### config.mk
export PLATFORM = ihp-sg13g2
export DESIGN_NAME = spi_reg_master_flat
export DESIGN_NICKNAME = d
export VERILOG_FILES = /design/src/rtl/spi_reg_master_pkg.sv /design/src/rtl/spi_reg_if.sv /design/src/rtl/spi_reg_master_tick.sv /design/src/rtl/spi_reg_master.sv /design/src/flat_wrapper.sv
export SDC_FILE = /design/constraint.sdc
export NUM_CORES = 1
export LEC_CHECK = 0
export ABC_AREA = 1
export BUFFER_PORTS_ARGS = -buffer_cell sg13g2_buf_2
export CELL_PAD_IN_SITES_DETAIL_PLACEMENT = 1
export CELL_PAD_IN_SITES_GLOBAL_PLACEMENT = 2
export CORE_ASPECT_RATIO = 1.1
export CORE_MARGIN = 20
export CORE_UTILIZATION = 40
export DETAILED_ROUTE_END_ITERATION = 16
export PLACE_DENSITY = 0.83
export SETUP_SLACK_MARGIN = 0.5
export SLEW_MARGIN = 20
export SYNTH_ARGS = -nofsm -noshare
export SYNTH_HDL_FRONTEND = slang
export SYNTH_SLANG_ARGS = --single-unit
export TNS_END_PERCENT = 1
### constraint.sdc
create_clock -name clk -period 3.6 [get_ports clk]
set_clock_uncertainty 0.1 [all_clocks]
set_input_delay 0.36 -clock clk [delete_from_list [all_inputs] [get_ports clk]]
set_output_delay 0.36 -clock clk [all_outputs]
set_load 0.01 [all_outputs]
### src/rtl/spi_reg_master_pkg.sv
// Shared types and constants for the SPI register master
// and the register map of the slave it talks to.
package spi_reg_master_pkg;

  typedef enum logic [2:0] {
    IDLE,
    LEAD,
    SHIFT_HI,
    SHIFT_LO,
    TRAIL
  } state_t;

  localparam int RW_BIT = 7;

  localparam logic [6:0] REG_VERSION = 7'h00;
  localparam logic [6:0] REG_STATUS  = 7'h01;
  localparam logic [6:0] REG_SCRATCH = 7'h0d;

  function automatic logic [15:0] frame(
    input logic       wr,
    input logic [6:0] rn,
    input logic [7:0] wd
  );
    logic [7:0] cmd;
    cmd = {1'b0, rn};
    cmd[RW_BIT] = wr;
    return {cmd, wr ? wd : 8'h00};
  endfunction

endpackage

### src/rtl/spi_reg_if.sv
// Host request/response and SPI pin bundle
// for the SPI register master.
interface spi_reg_if;
  import spi_reg_master_pkg::*;

  logic       start;
  logic       write;
  logic [6:0] regnum;
  logic [7:0] wdata;
  logic       busy;
  logic       done;
  logic [7:0] rdata;
  logic       ss;
  logic       sclk;
  logic       mosi;
  logic       miso;

  modport master (
    input  start, write, regnum, wdata, miso,
    output busy, done, rdata, ss, sclk, mosi
  );

  modport slave (
    output start, write, regnum, wdata, miso,
    input  busy, done, rdata, ss, sclk, mosi
  );

endinterface

### src/rtl/spi_reg_master_tick.sv
// SCLK half-period tick: pulses on the last clk
// of every CLK_DIV-cycle window while enabled.
module spi_tick #(
  parameter int unsigned CLK_DIV = 4
) (
  input  logic clk,
  input  logic rst,
  input  logic en,
  output logic tick
);

  localparam logic [7:0] LAST = 8'(CLK_DIV - 1);

  logic [7:0] cnt;

  always_ff @(posedge clk) begin
    if (rst || !en) begin
      cnt <= 8'd0;
    end else if (cnt == LAST) begin
      cnt <= 8'd0;
    end else begin
      cnt <= cnt + 8'd1;
    end
  end

  assign tick = en && (cnt == LAST);

endmodule

### src/rtl/spi_reg_master.sv
// SPI mode-0 master issuing 16-bit register
// read/write frames: command byte then data byte.
module spi_reg_master
  import spi_reg_master_pkg::*;
#(
  parameter int unsigned CLK_DIV = 4
) (
  input logic        clk,
  input logic        rst,
  spi_reg_if.master  bus
);

  state_t      state;
  state_t      nxt;
  logic        tick;
  logic        en;
  logic        accept;
  logic        sclk_c;
  logic        ss_c;
  logic        done_c;
  logic [15:0] tx;
  logic [3:0]  bit_cnt;
  logic        mosi_q;
  logic [7:0]  rx;
  logic [7:0]  rdata_q;
  logic [1:0]  sync;

  assign accept = bus.start
    && (state == IDLE || state == TRAIL);

  spi_tick #(.CLK_DIV(CLK_DIV)) u_tick (
    .clk  (clk),
    .rst  (rst),
    .en   (en),
    .tick (tick)
  );

  always_ff @(posedge clk) begin
    if (rst) begin
      state <= IDLE;
    end else begin
      state <= nxt;
    end
  end

  always_comb begin
    nxt    = state;
    en     = 1'b0;
    sclk_c = 1'b0;
    ss_c   = 1'b1;
    done_c = 1'b0;
    unique case (state)
      IDLE: begin
        if (bus.start) nxt = LEAD;
      end
      LEAD: begin
        en   = 1'b1;
        ss_c = 1'b0;
        if (tick) nxt = SHIFT_HI;
      end
      SHIFT_HI: begin
        en     = 1'b1;
        ss_c   = 1'b0;
        sclk_c = 1'b1;
        if (tick) nxt = SHIFT_LO;
      end
      SHIFT_LO: begin
        en   = 1'b1;
        ss_c = 1'b0;
        if (tick) begin
          nxt = (bit_cnt == 4'd0) ? TRAIL : SHIFT_HI;
        end
      end
      TRAIL: begin
        done_c = 1'b1;
        nxt    = bus.start ? LEAD : IDLE;
      end
      default: nxt = IDLE;
    endcase
  end

  // miso is asynchronous to clk
  always_ff @(posedge clk) begin
    if (rst) begin
      sync <= 2'b00;
    end else begin
      sync <= {sync[0], bus.miso};
    end
  end

  always_ff @(posedge clk) begin
    if (rst) begin
      tx      <= 16'h0000;
      bit_cnt <= 4'd0;
      mosi_q  <= 1'b0;
      rx      <= 8'h00;
      rdata_q <= 8'h00;
    end else begin
      if (accept) begin
        tx      <= frame(bus.write, bus.regnum, bus.wdata);
        bit_cnt <= 4'd15;
        mosi_q  <= bus.write;
      end
      // sample at the end of sclk high, shift out on the fall
      if (state == SHIFT_HI && tick) begin
        rx <= {rx[6:0], sync[1]};
        if (bit_cnt != 4'd0) begin
          mosi_q <= tx[bit_cnt - 4'd1];
        end
      end
      if (state == SHIFT_LO && tick) begin
        if (bit_cnt == 4'd0) begin
          rdata_q <= rx;
        end else begin
          bit_cnt <= bit_cnt - 4'd1;
        end
      end
    end
  end

  assign bus.busy  = en;
  assign bus.done  = done_c;
  assign bus.ss    = ss_c;
  assign bus.sclk  = sclk_c;
  assign bus.mosi  = mosi_q;
  assign bus.rdata = rdata_q;

endmodule

### src/flat_wrapper.sv
// flat-port wrapper written by rule: the top's interface ports become plain ports
module spi_reg_master_flat import spi_reg_master_pkg::*;
#(
  parameter int unsigned CLK_DIV = 4
)
  (clk, rst, bus_start, bus_write, bus_regnum, bus_wdata, bus_miso, bus_busy, bus_done, bus_rdata, bus_ss, bus_sclk, bus_mosi);
  spi_reg_if bus_i ();
  input logic clk;
  input logic rst;
  input wire logic [$bits(bus_i.start)-1:0] bus_start;
  input wire logic [$bits(bus_i.write)-1:0] bus_write;
  input wire logic [$bits(bus_i.regnum)-1:0] bus_regnum;
  input wire logic [$bits(bus_i.wdata)-1:0] bus_wdata;
  input wire logic [$bits(bus_i.miso)-1:0] bus_miso;
  output wire logic [$bits(bus_i.busy)-1:0] bus_busy;
  output wire logic [$bits(bus_i.done)-1:0] bus_done;
  output wire logic [$bits(bus_i.rdata)-1:0] bus_rdata;
  output wire logic [$bits(bus_i.ss)-1:0] bus_ss;
  output wire logic [$bits(bus_i.sclk)-1:0] bus_sclk;
  output wire logic [$bits(bus_i.mosi)-1:0] bus_mosi;
  assign bus_i.start = bus_start;
  assign bus_i.write = bus_write;
  assign bus_i.regnum = bus_regnum;
  assign bus_i.wdata = bus_wdata;
  assign bus_i.miso = bus_miso;
  assign bus_busy = bus_i.busy;
  assign bus_done = bus_i.done;
  assign bus_rdata = bus_i.rdata;
  assign bus_ss = bus_i.ss;
  assign bus_sclk = bus_i.sclk;
  assign bus_mosi = bus_i.mosi;
  spi_reg_master #(.CLK_DIV(CLK_DIV)) u_core (.clk(clk), .rst(rst), .bus(bus_i));
endmodule
==> flow_summary.yaml <==
run_status:
  outcome: "finished, final reports clean"
routing:
  drc_errors: 0
  drt_first_pass_iters: 3
  vias: 1865
  finalWirelength_um: 7481
  vias_per_cell: 5.000
  drt_iter0_markers: 60
  wire_per_inst_um: 20.06
  drtAntennaViolNets: 0
cts:
  h-tree-depth: 3
  cts_made_buffers: 9
  clk-insertion-delay-late_ps: 240
  cts.sinks: 49
  postCtsHoldBufs: 0
  clk_transition_reported_paths_ps: 50
  cts_resized: 0
  clk_path_buf_depth: 2
  postCtsSetupBuffers: 0
  cts-root-buf: "buf_4"
  cts_tree: "done"
place:
  gp_congestion: 0.4788
  pre_cts_ws_ps: 2047
  io_buffer_count: 32
  dpl.hpwl_um: 5869
sta:
  rsz0062_at_grt: "false"
  setup_viol: 0
  drv_fanout: 0
  fin_crit_sh: 0.4315
  slew_violations: 0
  hold_viol_final: 0
  tightest_slew_ps: 301.8
  fin_crit_ps: 1553
  timing.fmax_ghz: 0.6438
  setup_tns_ps: 0
  slew_headroom: 0.8796
  worst_slack_ps: 2047
synthesis:
  ys_ff_latch: 49
  synthSimpleGateAreaFrac: 0.2008
  syn_area_sq_um: 4329
  yosysWarnings: 1
  postSynthCellCount: 273
  synth_flop_cell: "dfrbpq_1"
  syn_area_per_cell_sq_um: 15.86
  synth_compound_gate_area_share: 0.1496
  ys_types: 27
  synth.area.mux_share: 0
  ys_seq_area_frac: 0.5545
  synth-xor-area-share: 0.003353
  synth_comb_area_leader: "simple AND/OR/NAND/NOR gates"
grt:
  grt_use_metal2: 0.1489
  grt_usage: 0.05257
  grt_util_metal4: 0
  antenna_found_initial: 0
  metal3_usage: 0.07213
  grt_pass1_vias: 2043
  grt_pass1_wl_um: 12050
  gr-total-overflow: 0
  grt_max_degree: 9
  busiest_layer: "Metal2"
floorplanning:
  tap_cells: 0
  die_area_sq_um: 20750
  num_rows: 28
  initial_core_util: 0.4137
  num_io_pins: 33
  die-width_um: 139.2
  coreArea_sq_um: 10470
  die_h_um: 149.1
setup_path:
  rrSetupSlack_ps: 2050
  endpoint_kind: "flip-flop"
  required_ps: 3610
  critical_path_arrival_ps: 1570
  ff2ff_path_depth: 10
  worstReg2RegStart: "u_core.u_tick.cnt[0]"
  critPathMaxFanout: 8
  critPathLaunchType: "flip-flop"
  r2r_end: "u_core.bus.rdata[4]"
  path_class: "reg2reg"
run:
  cap_violations: 0
hold_path:
  hold_depth: 1
  whs_endpoint: "u_core.sync[1]"
  hold_class: "reg2reg"
  hp-start: "u_core.sync[0]"
layout:
  final_nets: 388
  drive_gt1_frac: 0.1394
  diodes: 0
  syn_to_final_growth_pct: 16.93
power_and_ir_drop:
  p_leak_nw: 317.5
  powerDensity_nw_per_um2: 258.8
  peakVddDrop_uv: 1520
-- how the worst max path moves through the flow --
stage	from	to	cells past startpoint
2_1_floorplan	u_core.bit_cnt[0]	u_core.bus.rdata[5]	9
3_3_place_gp	u_core.u_tick.cnt[0]	u_core.bus.rdata[4]	10
3_5_place_dp	rst	u_core.bus.rdata[7]	7
4_1_cts	u_core.u_tick.cnt[0]	u_core.bus.rdata[4]	10
5_1_grt	u_core.u_tick.cnt[7]	u_core.bus.rdata[4]	9
6_report	u_core.u_tick.cnt[0]	u_core.bus.rdata[4]	10
-- worst max-delay path: stages, from the launching register on --
cell and delay (ps):
dfrbpq_1 210, nand2_2 60, inv_2 50, nand2_2 60, nor2_1 160, nand2_2 130
nor2_2 140, buf_1 160, buf_1 190, o21ai_1 90, a21oi_1 80
-- flip-flops by register name (all words and copies together), names as in the netlist --
name / cells
u_core.tx: 15
u_core.bit_cnt: 4
u_core.sync: 2
u_core.bus.mosi: 1
u_core.u_tick.cnt: 8
u_core.bus.rdata: 8
u_core.rx: 8
u_core.state: 3
-- Yosys cell counts (2+ instances only) --
cell type  count  area, sq um
nor2b_1        9        81.65
buf_16         2        90.72
nand2_1       28        203.2
nor2_1        35        254.0
inv_1         34        185.1
buf_1          6        43.55
nor3_1        17        154.2
a21oi_2        2        29.03
nand2_2        4        43.55
a21oi_1       28        254.0
nand3_1        5        45.36
a22oi_1        8        86.79
buf_2          2        18.14
o21ai_1       29        263.1
dfrbpq_1      49         2400
nor2_2         3        32.66
inv_2          2        14.52
-- kinds of logic (layout without fill, tap and decap cells) --
group	after synthesis	count (layout)
other	1	49
AOI/OAI and AO/OA	68	68
buffers and inverters	48	100
and+or+nand+nor	106	106
xor gates and xnor gates	1	1
DFF	49	49
-- layout make-up --
class | count | area (sq um)
fillers | 762 | 5403
flip-flops and latches | 49 | 2400
multi-input cells | 175 | 1531
repair buffers | 48 | 406.4
tie cells | 49 | 355.6
inverters | 36 | 199.6
clock buffers | 9 | 130.6
clock inverters | 7 | 38.10
-- metal layers --
metal,part of all wire,routed length [um]
Metal2,0.62,4640
Metal3,0.38,2840
Metal4,0,0
Metal5,0,0
-- placed cells by master, fill, tap and decap left out --
| master | n |
|---|---|
| a21oi_1 | 28 |
| a21oi_2 | 2 |
| a221oi_1 | 1 |
| a22oi_1 | 8 |
| and2_1 | 1 |
| and3_1 | 1 |
| buf_1 | 16 |
| buf_2 | 32 |
| buf_4 | 9 |
| dfrbpq_1 | 49 |
| inv_1 | 41 |
| inv_2 | 2 |
| nand2_1 | 28 |
| nand2_2 | 4 |
| nand2b_1 | 1 |
| nand3_1 | 5 |
| nand3b_1 | 1 |
| nor2_1 | 35 |
| nor2_2 | 3 |
| nor2b_1 | 9 |
| nor3_1 | 17 |
| nor4_1 | 1 |
| o21ai_1 | 29 |
| tiehi | 49 |
| xnor2_1 | 1 |
-- where the power goes --
part	internal [W]	switching, W
Combinational	0.0000837	0.000153
Sequential	0.000819	0.0000277
Clock	0.0000980	0.000128
-- stage by stage --
stage	power [W]	hold slack, ps	instance area [sq um]	instances	util
floorplan	0.001042	146.4	4678	321	-
global placement	0.001095	148.1	4893	357	0.4676
detailed placement	0.001099	153.8	4893	357	0.4676
CTS	0.001326	158.2	5062	373	0.4837
global route	0.001379	145.7	5062	373	0.4837
finish	0.001310	167.8	5062	373	0.4837
No activity file was read; power rests on OpenSTA's default activity.
